File: config.mk
export PLATFORM = asap7
export DESIGN_NAME = i2s_audio_tx
export DESIGN_NICKNAME = d
export VERILOG_FILES = /design/src/rtl/i2s_audio_tx.sv
export SDC_FILE = /design/constraint.sdc
export NUM_CORES = 1
export LEC_CHECK = 0
export BUFFER_PORTS_ARGS = -buffer_cell BUFx2_ASAP7_75t_R
export CAP_MARGIN = 40
export CORE_UTILIZATION = 55
export CORNER = BC
export CTS_BUF_LIST = BUFx4_ASAP7_75t_R BUFx8_ASAP7_75t_R
export CTS_CLUSTER_SIZE = 40
export DETAILED_ROUTE_END_ITERATION = 12
export MAX_ROUTING_LAYER = M5
export PLACE_DENSITY_LB_ADDON = 0.05
export SLEW_MARGIN = 25
export SYNTH_ARGS = -nofsm -noshare
export SYNTH_HDL_FRONTEND = slang
export SYNTH_SLANG_ARGS = --single-unit
File: constraint.sdc
# times in ps, capacitances in fF
create_clock -name clk -period 268 [get_ports clk]
set_input_delay 40.2 -clock clk [delete_from_list [all_inputs] [get_ports clk]]
set_output_delay 40.2 -clock clk [all_outputs]
set_load 3 [all_outputs]
File: src/rtl/i2s_audio_tx.sv
// ----------------------------------------------------------------------------
// i2s_audio_tx
//
// I2S transmitter that runs on the audio PLL clock. The sound core pushes
// stereo PCM samples into a small FIFO. This block serialises them to the DAC
// as BCLK / LRCK / SDATA. While the PLL is not locked the block stays idle,
// holds every serial line low and discards anything still buffered.
//
// Parameters
//   CLK_DIV     clk cycles per BCLK half-period (>= 1)
//   SAMPLE_W    PCM bits per channel
//   SLOT_W      BCLK cycles per channel slot (>= SAMPLE_W)
//   FIFO_DEPTH  stereo-sample FIFO entries (power of 2, >= 2)
//
// Ports
//   clk           audio clock (PLL clkout0)
//   reset         asynchronous, active-high
//   pll_lock      PLL lock (asynchronous, synchronised here with 2 flops)
//   in_valid      sample valid from the sound core
//   in_ready      FIFO can accept a sample this cycle
//   in_left       left PCM sample, two's complement
//   in_right      right PCM sample, two's complement
//   i2s_bclk      bit clock
//   i2s_lrck      word select, 0 = left channel
//   i2s_sdata     serial data, MSB first, changes after BCLK falling edges
//   underrun      one-cycle pulse when a frame starts with the FIFO empty
//   underrun_cnt  saturating count of underruns (cleared by reset only)
//   fifo_level    number of samples currently buffered
// ----------------------------------------------------------------------------
module i2s_audio_tx #(
    parameter int CLK_DIV    = 4,
    parameter int SAMPLE_W   = 16,
    parameter int SLOT_W     = 32,
    parameter int FIFO_DEPTH = 4
) (
    input  logic                          clk,
    input  logic                          reset,
    input  logic                          pll_lock,
    input  logic                          in_valid,
    output logic                          in_ready,
    input  logic [SAMPLE_W-1:0]           in_left,
    input  logic [SAMPLE_W-1:0]           in_right,
    output logic                          i2s_bclk,
    output logic                          i2s_lrck,
    output logic                          i2s_sdata,
    output logic                          underrun,
    output logic [7:0]                    underrun_cnt,
    output logic [$clog2(FIFO_DEPTH):0]   fifo_level
);

    localparam int AW    = $clog2(FIFO_DEPTH);
    localparam int DIV_W = (CLK_DIV > 1) ? $clog2(CLK_DIV) : 1;
    localparam int BIT_W = $clog2(2 * SLOT_W);

    localparam logic [AW:0]      FULL_LEVEL = (AW + 1)'(FIFO_DEPTH);
    localparam logic [AW:0]      LEVEL_ONE  = (AW + 1)'(1);
    localparam logic [AW-1:0]    PTR_ONE    = AW'(1);
    localparam logic [DIV_W-1:0] LAST_DIV   = DIV_W'(CLK_DIV - 1);
    localparam logic [DIV_W-1:0] DIV_ONE    = DIV_W'(1);
    localparam logic [BIT_W-1:0] LAST_BIT   = BIT_W'(2 * SLOT_W - 1);
    localparam logic [BIT_W-1:0] BIT_ONE    = BIT_W'(1);
    localparam logic [BIT_W-1:0] SAMPLE_IDX = BIT_W'(SAMPLE_W);
    localparam logic [BIT_W-1:0] SLOT_IDX   = BIT_W'(SLOT_W);
    localparam logic [BIT_W-1:0] LRCK_ON    = BIT_W'(SLOT_W - 1);
    localparam logic [BIT_W-1:0] LRCK_OFF   = BIT_W'(2 * SLOT_W - 2);

    typedef enum logic [1:0] {
        ST_IDLE,
        ST_PRIME,
        ST_RUN
    } state_t;

    state_t state;
    state_t state_next;

    logic lock_meta;
    logic lock_s;

    logic [2*SAMPLE_W-1:0] mem [FIFO_DEPTH];
    logic [AW-1:0]         wr_ptr;
    logic [AW-1:0]         rd_ptr;
    logic [2*SAMPLE_W-1:0] head;
    logic [SAMPLE_W-1:0]   head_left;
    logic [SAMPLE_W-1:0]   head_right;
    logic                  fifo_empty;

    logic [SAMPLE_W-1:0]   left_reg;
    logic [SAMPLE_W-1:0]   right_reg;
    logic [DIV_W-1:0]      div_cnt;
    logic [BIT_W-1:0]      bit_cnt;
    logic [BIT_W-1:0]      bit_next;

    logic start_run;
    logic bclk_fall;
    logic frame_wrap;
    logic flush;
    logic push;
    logic pop;

    logic [SAMPLE_W-1:0] load_left;
    logic [SAMPLE_W-1:0] load_right;

    // Serial data bit for slot position k: left word MSB first at the start
    // of the first slot, right word MSB first at the start of the second slot,
    // zero padding in the remainder of each slot.
    function automatic logic sdata_bit(
        input logic [BIT_W-1:0]    k,
        input logic [SAMPLE_W-1:0] l,
        input logic [SAMPLE_W-1:0] r
    );
        logic [SAMPLE_W-1:0] sh;
        logic [BIT_W-1:0]    kr;
        sdata_bit = 1'b0;
        sh        = '0;
        kr        = k - SLOT_IDX;
        if (k < SAMPLE_IDX) begin
            sh        = l << k;
            sdata_bit = sh[SAMPLE_W-1];
        end else if ((k >= SLOT_IDX) && (kr < SAMPLE_IDX)) begin
            sh        = r << kr;
            sdata_bit = sh[SAMPLE_W-1];
        end
    endfunction

    // Word select leads the data by one BCLK so the DAC sees the channel
    // change one bit before each MSB.
    function automatic logic lrck_bit(input logic [BIT_W-1:0] k);
        lrck_bit = (k >= LRCK_ON) && (k <= LRCK_OFF);
    endfunction

    // Two-flop synchroniser for the asynchronous PLL lock indication.
    always_ff @(posedge clk or posedge reset) begin
        if (reset) begin
            lock_meta <= 1'b0;
            lock_s    <= 1'b0;
        end else begin
            lock_meta <= pll_lock;
            lock_s    <= lock_meta;
        end
    end

    assign head       = mem[rd_ptr];
    assign head_left  = head[2*SAMPLE_W-1:SAMPLE_W];
    assign head_right = head[SAMPLE_W-1:0];
    assign fifo_empty = (fifo_level == '0);

    // in_ready depends only on registered state, so there is no path from any
    // input to any output.
    assign in_ready = (state != ST_IDLE) && (fifo_level < FULL_LEVEL);
    assign push     = in_valid && in_ready;
    assign flush    = !lock_s;

    assign bit_next = (bit_cnt == LAST_BIT) ? '0 : (bit_cnt + BIT_ONE);

    // FSM state register.
    always_ff @(posedge clk or posedge reset) begin
        if (reset) begin
            state <= ST_IDLE;
        end else begin
            state <= state_next;
        end
    end

    // Next state plus the strobes that steer the datapath. Losing lock from
    // any state returns to IDLE.
    always_comb begin
        state_next = state;
        start_run  = 1'b0;
        bclk_fall  = 1'b0;
        frame_wrap = 1'b0;
        unique case (state)
            ST_IDLE: begin
                if (lock_s) begin
                    state_next = ST_PRIME;
                end
            end
            ST_PRIME: begin
                if (!lock_s) begin
                    state_next = ST_IDLE;
                end else if (!fifo_empty) begin
                    state_next = ST_RUN;
                    start_run  = 1'b1;
                end
            end
            ST_RUN: begin
                if (!lock_s) begin
                    state_next = ST_IDLE;
                end else if ((div_cnt == LAST_DIV) && i2s_bclk) begin
                    bclk_fall  = 1'b1;
                    frame_wrap = (bit_cnt == LAST_BIT);
                end
            end
            default: begin
                state_next = ST_IDLE;
            end
        endcase
    end

    assign pop = start_run || (frame_wrap && !fifo_empty);

    // A frame that starts with nothing buffered plays silence.
    assign load_left  = fifo_empty ? '0 : head_left;
    assign load_right = fifo_empty ? '0 : head_right;

    // FIFO storage. Writes issued during a flush land in a slot that is
    // immediately abandoned because the pointers are cleared.
    always_ff @(posedge clk) begin
        if (push) begin
            mem[wr_ptr] <= {in_left, in_right};
        end
    end

    // FIFO pointers and occupancy. A simultaneous push and pop leaves the
    // level unchanged while both pointers still advance.
    always_ff @(posedge clk or posedge reset) begin
        if (reset) begin
            wr_ptr     <= '0;
            rd_ptr     <= '0;
            fifo_level <= '0;
        end else if (flush) begin
            wr_ptr     <= '0;
            rd_ptr     <= '0;
            fifo_level <= '0;
        end else begin
            if (push) begin
                wr_ptr <= wr_ptr + PTR_ONE;
            end
            if (pop) begin
                rd_ptr <= rd_ptr + PTR_ONE;
            end
            unique case ({push, pop})
                2'b10:   fifo_level <= fifo_level + LEVEL_ONE;
                2'b01:   fifo_level <= fifo_level - LEVEL_ONE;
                default: fifo_level <= fifo_level;
            endcase
        end
    end

    // Serialiser: BCLK divider, bit position and the registered serial lines.
    // Data and word select only move on BCLK falling edges so the DAC samples
    // them stable on the rising edge.
    always_ff @(posedge clk or posedge reset) begin
        if (reset) begin
            left_reg  <= '0;
            right_reg <= '0;
            div_cnt   <= '0;
            bit_cnt   <= '0;
            i2s_bclk  <= 1'b0;
            i2s_lrck  <= 1'b0;
            i2s_sdata <= 1'b0;
            underrun  <= 1'b0;
        end else if (flush) begin
            left_reg  <= '0;
            right_reg <= '0;
            div_cnt   <= '0;
            bit_cnt   <= '0;
            i2s_bclk  <= 1'b0;
            i2s_lrck  <= 1'b0;
            i2s_sdata <= 1'b0;
            underrun  <= 1'b0;
        end else begin
            underrun <= 1'b0;
            if (start_run) begin
                left_reg  <= head_left;
                right_reg <= head_right;
                div_cnt   <= '0;
                bit_cnt   <= '0;
                i2s_bclk  <= 1'b0;
                i2s_lrck  <= 1'b0;
                i2s_sdata <= head_left[SAMPLE_W-1];
            end else if (state == ST_RUN) begin
                if (div_cnt == LAST_DIV) begin
                    div_cnt  <= '0;
                    i2s_bclk <= !i2s_bclk;
                end else begin
                    div_cnt <= div_cnt + DIV_ONE;
                end
                if (bclk_fall) begin
                    bit_cnt  <= bit_next;
                    i2s_lrck <= lrck_bit(bit_next);
                    if (frame_wrap) begin
                        left_reg  <= load_left;
                        right_reg <= load_right;
                        i2s_sdata <= sdata_bit(bit_next, load_left, load_right);
                        underrun  <= fifo_empty;
                    end else begin
                        i2s_sdata <= sdata_bit(bit_next, left_reg, right_reg);
                    end
                end
            end
        end
    end

    // Underrun counter survives lock loss so software can still read how
    // often the stream starved before the PLL dropped.
    always_ff @(posedge clk or posedge reset) begin
        if (reset) begin
            underrun_cnt <= 8'd0;
        end else if (frame_wrap && fifo_empty && (underrun_cnt != 8'hFF)) begin
            underrun_cnt <= underrun_cnt + 8'd1;
        end
    end

endmodule

# Yosys cells after proc, flatten, opt, wreduce, memory -nomap -nowiden
# Memories as Yosys holds them, arrays and structs flattened.
# Index checks and enable logic that the tools add are counted.
classes:
  reduce_logical: 18
  shifts: 4
  n_eq_ne: 17
  muxes: 65
  add_sub_neg: 8
  order_cmp: 6
ops:
  columns: ["operator", "count"]
  rows:
  - ["$mux 16", 12]
  - ["$shl 16x6->16", 4]
  - ["$mux 1", 33]
  - ["$mux 6", 5]
  - ["$mux 2", 12]
  - ["$ne 3x1->1 const B", 5]
  - ["$lt 6x5->1 const B", 2]
  - ["$add 8x1->8 const B", 1]
  - ["$logic_and 1x1->1", 8]
  - ["$ne 8x8->1 const B", 1]
  - ["$add 2x1->2 const B", 3]
  - ["$add 6x1->6 const B", 1]
  - ["$eq 2x2->1 const B", 3]
  - ["$eq 6x6->1 const B", 1]
  - ["$ge 6x5->1 const B", 1]
  - ["$ge 6x6->1 const B", 1]
  - ["$le 6x6->1 const B", 1]
  - ["$pmux 2 s3", 1]
  - ["$pmux 3 s2", 1]
  - ["$reduce_and 3->1", 2]
  - ["$sub 6x6->6 const B", 1]
  - ["$eq 2x1->1 const B", 2]
  - ["$ne 2x1->1 const B", 2]
  - ["$ne 2x2->1 const B", 2]
  - ["other kinds (11)", 13]
totals:
  input_bits: 36
  reg_bits: 63
  output_inout_bits: 16
  word_cells: 134
  memories: 1
  mem_bits_rw: 128
mem_list:
  columns: ["name", "words", "word_bits", "rd", "rd_clocked_by_memory_dff", "write_ports", "line_no", "source"]
  rows:
  - ["mem", 4, 32, 1, 0, 1, "79", "logic [2*SAMPLE_W-1:0] mem [FIFO_DEPTH];"]

# Logic depth before layout (Yosys ltp)
# Gate-level depths: netlist (run 1).
depth:
  depth_word: 12
  mapped_depth: 12
  ltp_nobuf: 11

# Worst setup path before layout (run 1)
# OpenSTA, ideal clock, no wires.
synth_timing:
  path_type: "reg2reg"
  start: "register bit_cnt[3]"
  end: "register fifo_level[2]"
  setup_slack_ps: -28.9
  arrival_time_ps: 282.2
  setup_ps: 14.7
  path_buffers: 1
  stages_incl_launch_ff: 13
  cell_sequence: "DFFASRHQNx1 -> BUFx6f -> OR5x1 -> OR3x1 -> OR3x1 -> AND2x4 -> NOR2x1 -> FAx1 -> INVx1 -> AND3x1 -> AO32x1 -> XNOR2x2 -> AND2x2"
synth_via:
  elab_chain_len: 9
synth_lines:
  columns: ["element", "line_no", "source"]
  rows:
  - ["from (decl)", "90", "logic [BIT_W-1:0] bit_cnt;"]
  - ["from (signal assigned)", "279", "bit_cnt <= bit_next;"]
  - ["$eq 6x6->1 *", "190", "frame_wrap = (bit_cnt == LAST_BIT);"]
  - ["$mux 1 *", "188", "end else if ((div_cnt == LAST_DIV) && i2s_bclk) begin"]
  - ["$mux 1 *", "186", "if (!lock_s) begin"]
  - ["$mux 1 *", "171", "unique case (state)"]
  - ["$logic_and 1x1->1 *", "199", "assign pop = start_run || (frame_wrap && !fifo_empty);"]
  - ["$logic_or 1x1->1 *", "199", null]
  - ["$eq 2x1->1 or $eq 2x2->1 (tied branches)", "231", "unique case ({push, pop})"]
  - ["$pmux 3 s2", "231", null]
  - ["$mux 3", "220", "end else if (flush) begin"]
  - ["to (signal assigned)", "232", "2'b10: fifo_level <= fifo_level + LEVEL_ONE;"]
  - ["to (signal assigned)", "233", "2'b01: fifo_level <= fifo_level - LEVEL_ONE;"]
  - ["to (signal assigned)", "234", "default: fifo_level <= fifo_level;"]
  - ["to (decl)", "48", "output logic [$clog2(FIFO_DEPTH):0] fifo_level"]
# Every way passes the cells marked *; elsewhere a longest branch is shown, timed or not.
# A chain may end at the register's enable or synchronous reset.

# Worst setup path after layout (run 1)
layout_timing:
  start: "register bit_cnt[0]"
  end: "register fifo_level[2]"
# The elaborated chain is that of the path after synthesis.

==> impl_metrics.ini, run 1 <==
[die]
initial_core_util_pct = 55.59
core_um2 = 237.7
die_w_um = 17.50
dieArea_um2 = 306.3
pin_count = 52
die_h_um = 17.50
rows = 57

[critical_path]
cpPeakStageDelay_ps = 44
path_common_cell = OR3x1
cp_slowest_cell = DFFASRHQNx1
end_kind = flop
setup.worst_path.class = reg2reg
cp.required_ps = 313
worstPathMaxFanout = 2
rr_startpoint = bit_cnt[0]$_DFFE_PP0P_
reg2reg_depth = 11
crit_arrival_ps = 316
path_delay_family = simple AND/OR/NAND/NOR gates
rr_endpoint = fifo_level[2]$_DFFE_PP0P_
rrSetupSlack_ps = -3
critPathBufInv = 1
crit_path_start_kind = flop
crit_chain = OR5x1, OR3x1, OR3x1, AND2x4, NOR2x2, FAx1, INVx1, AND3x1, AO32x1, XNOR2x2, AND2x2

[synthesis]
synth_cell_types = 32
synth_top_cell_area_share_pct = 28.25
ys_warn_count = 1
synth_top_area_cell = DFFHQNx1
ys_ff_latch = 191
syn_inst = 1011
syn_avg_cell_area_um2 = 0.1307
synth_area_um2 = 132.1
ys_seq_area_share_pct = 46.32
synthTopCellsByArea = DFFHQNx1 (28%), DFFASRHQNx1 (18%), AO21x1 (12%)

[layout]
syn2layout_area_growth_pct = 13.09
drive_gt1_share_pct = 27.30
layoutNonFillerInstCount = 1279
n_antenna_cell = 0
finalNetCount = 1189
largest_reg_flops = 128

[global_routing]
grt-ovfl-total = 0
grt_first_pass_wirelength_um = 3826
grt_pass1_vias = 7867
grt_max_degree = 45
grtUsageTotal_pct = 12.59

[route]
ant_nets = 0
vias = 8622
wl_per_cell_um = 1.854
viasPerCell = 6.741
dr.first_iter.drc_count = 224
firstDrtPassIters = 4
drt_drc_violations_left = 0
wirelength_um = 2371

[clock_network]
cts_tree = built
cts_root_buf = BUFx4
clock_path_buffers = 2
cts_resized = 0
clk_pin_slew_ps = 19
clock_latency_ps = 64
h-tree-depth = 4
cts_buffers = 17
clock-sinks = 191

[hold_path]
hold_depth = 3
min-delay-start = in_left[2]
holdCritPathClass = in2reg
hold_path_end = mem[1][18]$_DFFE_PP_

[timing]
max_slew.worst_pin.slew_ps = 125.9
slew_violations = 0
setup_viol = 1
period_share_pct = 101.3
setup_slack_ps = -3.393
timing.setup.tns_ps = -3.393
timing.fmax_mhz = 3685
hold_slack_ps = 2.372
slew_headroom_pct = 60.67
post-route-min-period_ps = 271.4
rsz0062_at_grt = yes
hold_viol = 0
fin_skew_ps = 9.347

[place]
numPortBuffers = 51
dp.final_hpwl_um = 1565
gp_congestion = 0.6353
place_inst = 1209

[power]
peakVddDrop_mv = 8.242
leakage_nw = 86.60
p_per_area_mw_per_mm2 = 29740

[outcome]
status = finished, violations left
violations = negative setup slack

[job]
cap_violations = 0
-- kinds of logic after synthesis --
kind of cell / count (synthesis) / synth area share [%]
AOI/OAI and AO/OA: 302 / 22.73
and+or+nand+nor: 299 / 20.08
buffers and inverters: 200 / 8.573
DFF: 191 / 46.32
xor gates and xnor gates: 17 / 2.107
adders and majority gates: 1 / 0.1545
other: 1 / 0.03310
-- cell usage after synthesis --
library cell and instances:
INVx1 127, FAx1 1, OR2x2 4, DFFASRHQNx1 63
BUFx4f 1, AND4x1 5, AO221x1 1, XNOR2x2 9
XOR2x2 4, BUFx6f 3, AO21x1 175, AOI21x1 2
OR3x1 24, TIEHIx1 1, AND3x1 16, AND2x4 1
INVx3 1, OR3x2 1, NOR2x1 142, NAND2x1 81
OA211x2 105, BUFx2 55, NOR3x1 1, OR4x1 7
OR5x1 2, OAI21x1 7, OA21x2 8, AND2x2 15
XNOR2x1 4, DFFHQNx1 128, AO32x1 4, BUFx3 13
-- placed cells by master, fill, tap and decap left out, types with 2 or more instances in the layout --
cell | synthesis | final
INVx4 | 0 | 2
BUFx2 | 55 | 89
OR5x1 | 2 | 2
OR4x1 | 7 | 7
NOR2x1 | 142 | 141
AND2x2 | 15 | 15
CKINVDCx8 | 0 | 3
AND3x2 | 0 | 4
OA211x2 | 105 | 105
BUFx6f | 3 | 9
BUFx8 | 0 | 16
TIEHIx1 | 1 | 63
INVx6 | 0 | 4
AO21x1 | 175 | 175
NAND2x1 | 81 | 81
INVx3 | 1 | 2
AND4x1 | 5 | 5
OR3x1 | 24 | 24
CKINVDCx6p67 | 0 | 2
XNOR2x1 | 4 | 4
OR2x2 | 4 | 4
XNOR2x2 | 9 | 9
BUFx3 | 13 | 34
AO32x1 | 4 | 4
AND3x1 | 16 | 12
XOR2x2 | 4 | 4
DFFASRHQNx1 | 63 | 63
AOI21x1 | 2 | 2
DFFHQNx1 | 128 | 128
OAI21x1 | 7 | 7
BUFx4 | 0 | 2
OA21x2 | 8 | 8
INVx1 | 127 | 126
-- power by group --
part	leakage, nW	switching, mW	internal [mW]
Clock	4.07	0.461	0.342
Combinational	57.8	0.743	0.883
Sequential	24.7	0.305	1.71
-- metrics by stage --
step / power (mW) / utilization, % / setup slack (ps) / instance area, µm²
after CTS: 4.459 / 62.81 / -1.652 / 149.3
final: 4.444 / 62.87 / -3.393 / 149.4
after global routing: 4.592 / 62.87 / -7.930 / 149.4
after floorplan: 3.484 / - / -26.35 / 134.9
after detailed placement: 3.663 / 59.16 / 1.921 / 140.6
after global placement: 3.653 / 59.16 / 3.423 / 140.6
-- area by class of cell --
class                   instances  area, µm²
tie cells                      63      2.756
inverters                     128      5.642
flip-flops and latches        191      61.21
repair buffers                132      10.77
clock buffers                  18      3.003
clock inverters                14      3.047
multi-input cells             619      59.68
fillers                      1364      88.25
well taps                     114      3.324
-- worst reg2reg max path: cells and delay by family, from the launching register on --
| family | cells | stage delay (ps) |
|---|---|---|
| AOI/OAI and AO/OA | 1 | 19 |
| xor gates and xnor gates | 1 | 21 |
| DFF | 1 | 43 |
| adders and majority gates | 1 | 14 |
| buffers and inverters | 1 | 14 |
| and+or+nand+nor | 7 | 145 |
-- layer usage --
metal	vias up	routed length (µm)	part of all wire, %	GRT usage, %
M1	3545	-	-	-
M4	57	144	6.1	1.694
M5	0	55	2.3	2.457
M2	4678	1033	44	24.17
M7	-	0	0	-
M6	0	0	0	-
M3	342	1137	48	19.07
-- worst max path at each step --
stage | cells past startpoint | to | slack, ps | start
detailed placement | 11 | fifo_level[2]$_DFFE_PP0P_ | 2 | bit_cnt[4]$_DFFE_PP0P_
floorplan | 12 | fifo_level[2]$_DFFE_PP0P_ | -26 | bit_cnt[2]$_DFFE_PP0P_
finish | 11 | fifo_level[2]$_DFFE_PP0P_ | -3 | bit_cnt[0]$_DFFE_PP0P_
global route | 11 | fifo_level[2]$_DFFE_PP0P_ | -8 | bit_cnt[0]$_DFFE_PP0P_
CTS | 11 | fifo_level[2]$_DFFE_PP0P_ | -2 | bit_cnt[0]$_DFFE_PP0P_
global placement | 11 | fifo_level[2]$_DFFE_PP0P_ | 3 | bit_cnt[2]$_DFFE_PP0P_
-- timing repair --
action	4_1_cts	5_1_grt
endpoints found under the setup margin	1	1
pin swaps	1	0
hold buffers	36	2
setup buffers	0	0
hold endpoints to repair	130	2
Power figures use the tool's default switching activity.
==> run 2, diff against run 1 <==
CELL_PAD_IN_SITES_DETAIL_PLACEMENT = 0   (was unset)
CELL_PAD_IN_SITES_GLOBAL_PLACEMENT = 2   (was unset)
CORE_UTILIZATION = 38   (was 55)
PLACE_DENSITY = 0.79   (was unset)
PLACE_DENSITY_LB_ADDON = unset   (was 0.05)
==> impl_metrics.ini, run 2 (synthesis gave the netlist of run 1 again) <==
[route]
viasPerCell = 6.606
firstDrtPassIters = 3
vias = 8588
drt_drc_violations_left = 0
dr.first_iter.drc_count = 263
wl_per_cell_um = 1.908
wirelength_um = 2481
ant_nets = 0

[power]
leakage_nw = 86.81
p_per_area_mw_per_mm2 = 29530
peakVddDrop_mv = 5.587
combPwrFrac_pct = 36.6
p_switching_mw = 1.463
design_power_total_mw = 4.410
intPower_mw = 2.946
p_seq_share_pct = 45.7
clkPwrFrac_pct = 17.7
swShare_pct = 33.19

[timing]
post-route-min-period_ps = 268.1
rsz0062_at_grt = yes
setup_slack_ps = -0.1459
setup_viol = 1
slew_violations = 0
slew_headroom_pct = 64.38
timing.fmax_mhz = 3729
period_share_pct = 100.1
hold_viol = 0
max_slew.worst_pin.slew_ps = 114.0
fin_skew_ps = 5.211

[critical_path]
rrSetupSlack_ps = -0.1
crit_start = bit_cnt[2]$_DFFE_PP0P_
crit_arrival_ps = 314
rr_startpoint = bit_cnt[2]$_DFFE_PP0P_
setup.worst_path.class = reg2reg
crit_chain = OR5x1, OR3x1, OR3x1, AND2x4, NOR2x2, FAx1, INVx1, AND3x1, AO32x1, XNOR2x2, AND2x2
crit_path_start_kind = flop
end_kind = flop
cp.required_ps = 314
path_delay_family = simple AND/OR/NAND/NOR gates
rr_endpoint = fifo_level[2]$_DFFE_PP0P_
path_common_cell = OR3x1
cpPeakStageDelay_ps = 43
reg2reg_depth = 11
worstPathMaxFanout = 2
critPathBufInv = 1
cp_slowest_cell = DFFASRHQNx1

[hold_path]
min-delay-start = in_left[5]
holdCritPathClass = in2reg
hold_path_end = mem[1][21]$_DFFE_PP_
hold_depth = 3

[layout]
n_antenna_cell = 0
syn2layout_area_growth_pct = 13.00
final_core_util_pct = 43.78
final_cell_mix = AO21x1 (175), NOR2x1 (141), DFFHQNx1 (128)
drive_gt1_share_pct = 27.23
finalNetCount = 1188
finish.instance_area_um2 = 149.3
largest_reg_flops = 128
final_common_cell = AO21x1

[global_routing]
grt_first_pass_wirelength_um = 4022
grt-ovfl-total = 0
grt_max_degree = 44
grt_pass1_vias = 7996
grtUsageTotal_pct = 9.486

[clock_network]
clock_latency_ps = 63
clk_pin_slew_ps = 17
clock_path_buffers = 2
cts_tree = built
cts_root_buf = BUFx4
h-tree-depth = 4
clock-sinks = 191
cts_buffers = 17

[die]
initial_core_util_pct = 38.74
core_um2 = 341.1
rows = 68
pin_count = 52
dieArea_um2 = 426.3
die_h_um = 20.65
die_w_um = 20.65

[place]
numPortBuffers = 51
dp.final_hpwl_um = 1632
placed_area_um2 = 141.4
gp_congestion = 0.5908

[outcome]
violations = negative setup slack
status = finished, violations left

[job]
cap_violations = 0
run 2: changes by cell type in the layout (fill, tap and decap cells not counted):
cell | previous run | this run
BUFx6f | 9 | 12
CKINVDCx8 | 3 | 0
INVx5 | 0 | 3
BUFx2 | 89 | 87
BUFx3 | 34 | 32
BUFx8 | 16 | 18
CKINVDCx5p33 | 1 | 3
CKINVDCx6p67 | 2 | 0
INVx6 | 4 | 2
CKINVDCx10 | 1 | 0
INVx3 | 2 | 3
run 2: timing repair:
item	CTS	global route
setup buffers	1	0
endpoints found under the setup margin	1	1
gates resized for setup	0	0
endpoints found under the hold margin	131	0
hold buffers	36	0
run 2: per-stage QoR:
step / std cells / TNS, ps / hold slack, ps / worst slack [ps]
2_1_floorplan: 1073 / -26.35 / 30.23 / -26.35
3_3_place_gp: 1231 / -4.636 / 34.11 / -4.636
3_5_place_dp: 1231 / -6.409 / 33.89 / -6.409
4_1_cts: 1300 / -0.9316 / 2.623 / -0.9316
5_1_grt: 1300 / -6.472 / 0.5089 / -6.472
6_report: 1300 / -0.1459 / 5.139 / -0.1459
run 2: routing by layer:
layer / vias to the layer above / track usage (%) / routed length, µm
M1: 3543 / - / -
M4: 52 / 1.525 / 86
M2: 4775 / 17.33 / 1121
M3: 218 / 14.61 / 1218
M6: 0 / - / 0
M5: 0 / 2.033 / 55
M7: - / - / 0
run 2: worst max-delay path by stage:
stage               depth (start not counted)                        end
floorplan                                  12  fifo_level[2]$_DFFE_PP0P_
global placement                           11  fifo_level[2]$_DFFE_PP0P_
detailed placement                         11  fifo_level[2]$_DFFE_PP0P_
CTS                                        11  fifo_level[2]$_DFFE_PP0P_
global route                               11  fifo_level[2]$_DFFE_PP0P_
finish                                     11  fifo_level[2]$_DFFE_PP0P_
run 2: area by class of cell:
type	instances	area [µm²]
timing repair buffer	131	10.89
tap	136	3.966
fill	1796	191.7
clock inverter	12	1.823
inverter	128	5.642
tie	63	2.756
sequential	191	61.21
multi-input combinational	619	59.68
clock buffer	20	3.353
run 2: tightest hold or removal path: cells and delay by family:
kind | cells | cell delay (ps)
buffers and inverters | 2 | 25
AO/OA/AOI/OAI | 1 | 15
run 2: power by group through the flow:
stage	clock, mW	combinational [mW]	sequential (mW)
after floorplan	0	1.45	2.03
after global placement	0	1.60	2.05
after detailed placement	0	1.60	2.05
after CTS	0.794	1.62	2.02
after global routing	0.826	1.71	2.04
final	0.780	1.61	2.02
==> run 3, diff against run 2 <==
CORE_UTILIZATION = 42   (was 38)
PLACE_DENSITY = 0.83   (was 0.79)
clock period = 270 ps   (was 268 ps; I/O delays follow)
==> impl_metrics.ini, run 3 (synthesis gave the netlist of run 1 again) <==
[outcome]
status = finished, violations left
violations = negative setup slack

[critical_path]
crit_chain = OR5x1, OR3x1, OR3x1, AND2x4, NOR2x2, FAx1, INVx1, AND3x1, AO32x1, XNOR2x2, AND2x2
path_delay_family = simple AND/OR/NAND/NOR gates
critPathBufInv = 1
setup.worst_path.class = reg2reg
end_kind = flop
cpPeakStageDelay_ps = 44
worstPathMaxFanout = 2
crit_path_start_kind = flop
cp_slowest_cell = DFFASRHQNx1
path_common_cell = OR3x1
cp.required_ps = 316
crit_arrival_ps = 317

[global_routing]
grt_max_degree = 50
grt_pass1_vias = 7942
m2_usage_pct = 19.29
grtUsageTotal_pct = 10.38
grt.busiest_layer = M2
m4_usage_pct = 1.693
grt_first_pass_wirelength_um = 3945
grt-ovfl-total = 0
grt_util_m3_pct = 15.86

[power]
peakVddDrop_mv = 6.232
swShare_pct = 33.19
combPwrFrac_pct = 37.2
intPower_mw = 2.897
p_switching_mw = 1.439
p_per_area_mw_per_mm2 = 29130
p_seq_share_pct = 46.2
leakage_nw = 87.30
clkPwrFrac_pct = 16.6
design_power_total_mw = 4.336

[place]
dp.final_hpwl_um = 1604
gp_congestion = 0.5970
numPortBuffers = 51
placed_area_um2 = 141.6

[layout]
syn2layout_area_growth_pct = 12.64
n_antenna_cell = 0
multiInputGateArea_um2 = 59.68
final_core_util_pct = 48.03
finalNetCount = 1195
finish.instance_area_um2 = 148.8
final_common_cell = AO21x1
final-seq-area_um2 = 61.21
largest_reg_flops = 128
final_cell_mix = AO21x1 (175), NOR2x1 (141), DFFHQNx1 (128)
drive_gt1_share_pct = 27.67
nFillCells = 1644

[die]
dieArea_um2 = 389.5
rows = 65
die_w_um = 19.74
initial_core_util_pct = 42.64
pin_count = 52
core_um2 = 309.9
die_h_um = 19.74

[timing]
fin_skew_ps = 4.578
setup_viol = 1
post-route-min-period_ps = 271.2
timing.fmax_mhz = 3688
slew_violations = 0
rsz0062_at_grt = yes
setup_slack_ps = -1.175
max_slew.worst_pin.slew_ps = 134.2
hold_viol = 0
period_share_pct = 100.4
slew_headroom_pct = 58.05

[route]
wl_per_cell_um = 1.896
wl_m2_um = 1118
vias = 8557
firstDrtPassIters = 4
ant_nets = 0
dr.first_iter.drc_count = 272
wl_m3_um = 1194
drt_drc_violations_left = 0
viasPerCell = 6.577
wl_m4_um = 102
wirelength_um = 2467

[clock_network]
cts_buffers = 17
cts_resized = 0
cts_tree = built
clock-sinks = 191
clock_latency_ps = 62
cts_root_buf = BUFx4
clk_pin_slew_ps = 17
clock_path_buffers = 2
h-tree-depth = 4

[job]
cap_violations = 0

[hold_path]
holdCritPathClass = in2reg
run 3: changes by cell type in the layout (fill, tap and decap cells not counted), sizes merged:
cell | previous run | this run
CKINVDC | 3 | 0
BUF | 151 | 156
INV | 137 | 142
run 3: worst min-delay path: stages:
cell    delay (ps)
BUFx2           10
BUFx2           14
AO21x1          15
run 3: path summary, 6_finish.rpt:
check	startpoint	to	slack (ps)	depth (start not counted)
setup / recovery	bit_cnt[4]$_DFFE_PP0P_	fifo_level[2]$_DFFE_PP0P_	-1	11
hold / removal	in_left[12]	mem[1][28]$_DFFE_PP_	6	3
setup reg to reg	bit_cnt[4]$_DFFE_PP0P_	fifo_level[2]$_DFFE_PP0P_	-1	11
min in group asynchronous	reset	right_reg[5]$_DFFE_PP0P_	14	4
max in group asynchronous	reset	left_reg[10]$_DFFE_PP0P_	193	5
hold reg to reg	lock_meta$_DFF_PP0_	lock_s$_DFF_PP0_	31	1
run 3: layout make-up:
cell class	instances	area share (%)
well taps	130	2.547
tie cells	63	1.851
inverters	128	3.791
clock buffers	18	2.018
repair buffers	138	7.797
clock inverters	14	0.7836
flip-flops and latches	191	41.12
multi-input cells	619	40.09
run 3: power by group through the flow:
stage | Clock, mW | Combinational (mW) | Sequential (mW)
global route | 0.760 | 1.70 | 2.03
detailed placement | 0 | 1.60 | 2.04
CTS | 0.735 | 1.62 | 2.01
global placement | 0 | 1.59 | 2.04
floorplan | 0 | 1.44 | 2.02
finish | 0.719 | 1.61 | 2.00
run 3: routing by layer:
metal  up-vias  part of all wire [%]
M1        3554                     -
M2        4699                    45
M3         255                    48
M4          49                   4.1
M5           0                   2.1
M6           0                     0
M7           -                     0
run 3: timing repair:
item,in CTS,in global routing
setup endpoints to repair,1,1
hold buffers,36,1
gates cloned,0,0
hold endpoints to repair,147,2
setup buffers,1,3
pin swaps,3,3
run 3: stage by stage:
| step | hold WS, ps | setup slack [ps] | setup TNS (ps) | instances |
|---|---|---|---|---|
| after floorplan | 30.53 | -24.35 | -24.35 | 1073 |
| after global placement | 33.83 | 5.434 | 0 | 1228 |
| final | 6.283 | -1.175 | -1.175 | 1301 |
| after CTS | 0.6985 | -0.5456 | -0.5456 | 1297 |
| after global routing | 1.483 | -6.644 | -6.644 | 1301 |
| after detailed placement | 34.62 | 3.266 | 0 | 1228 |
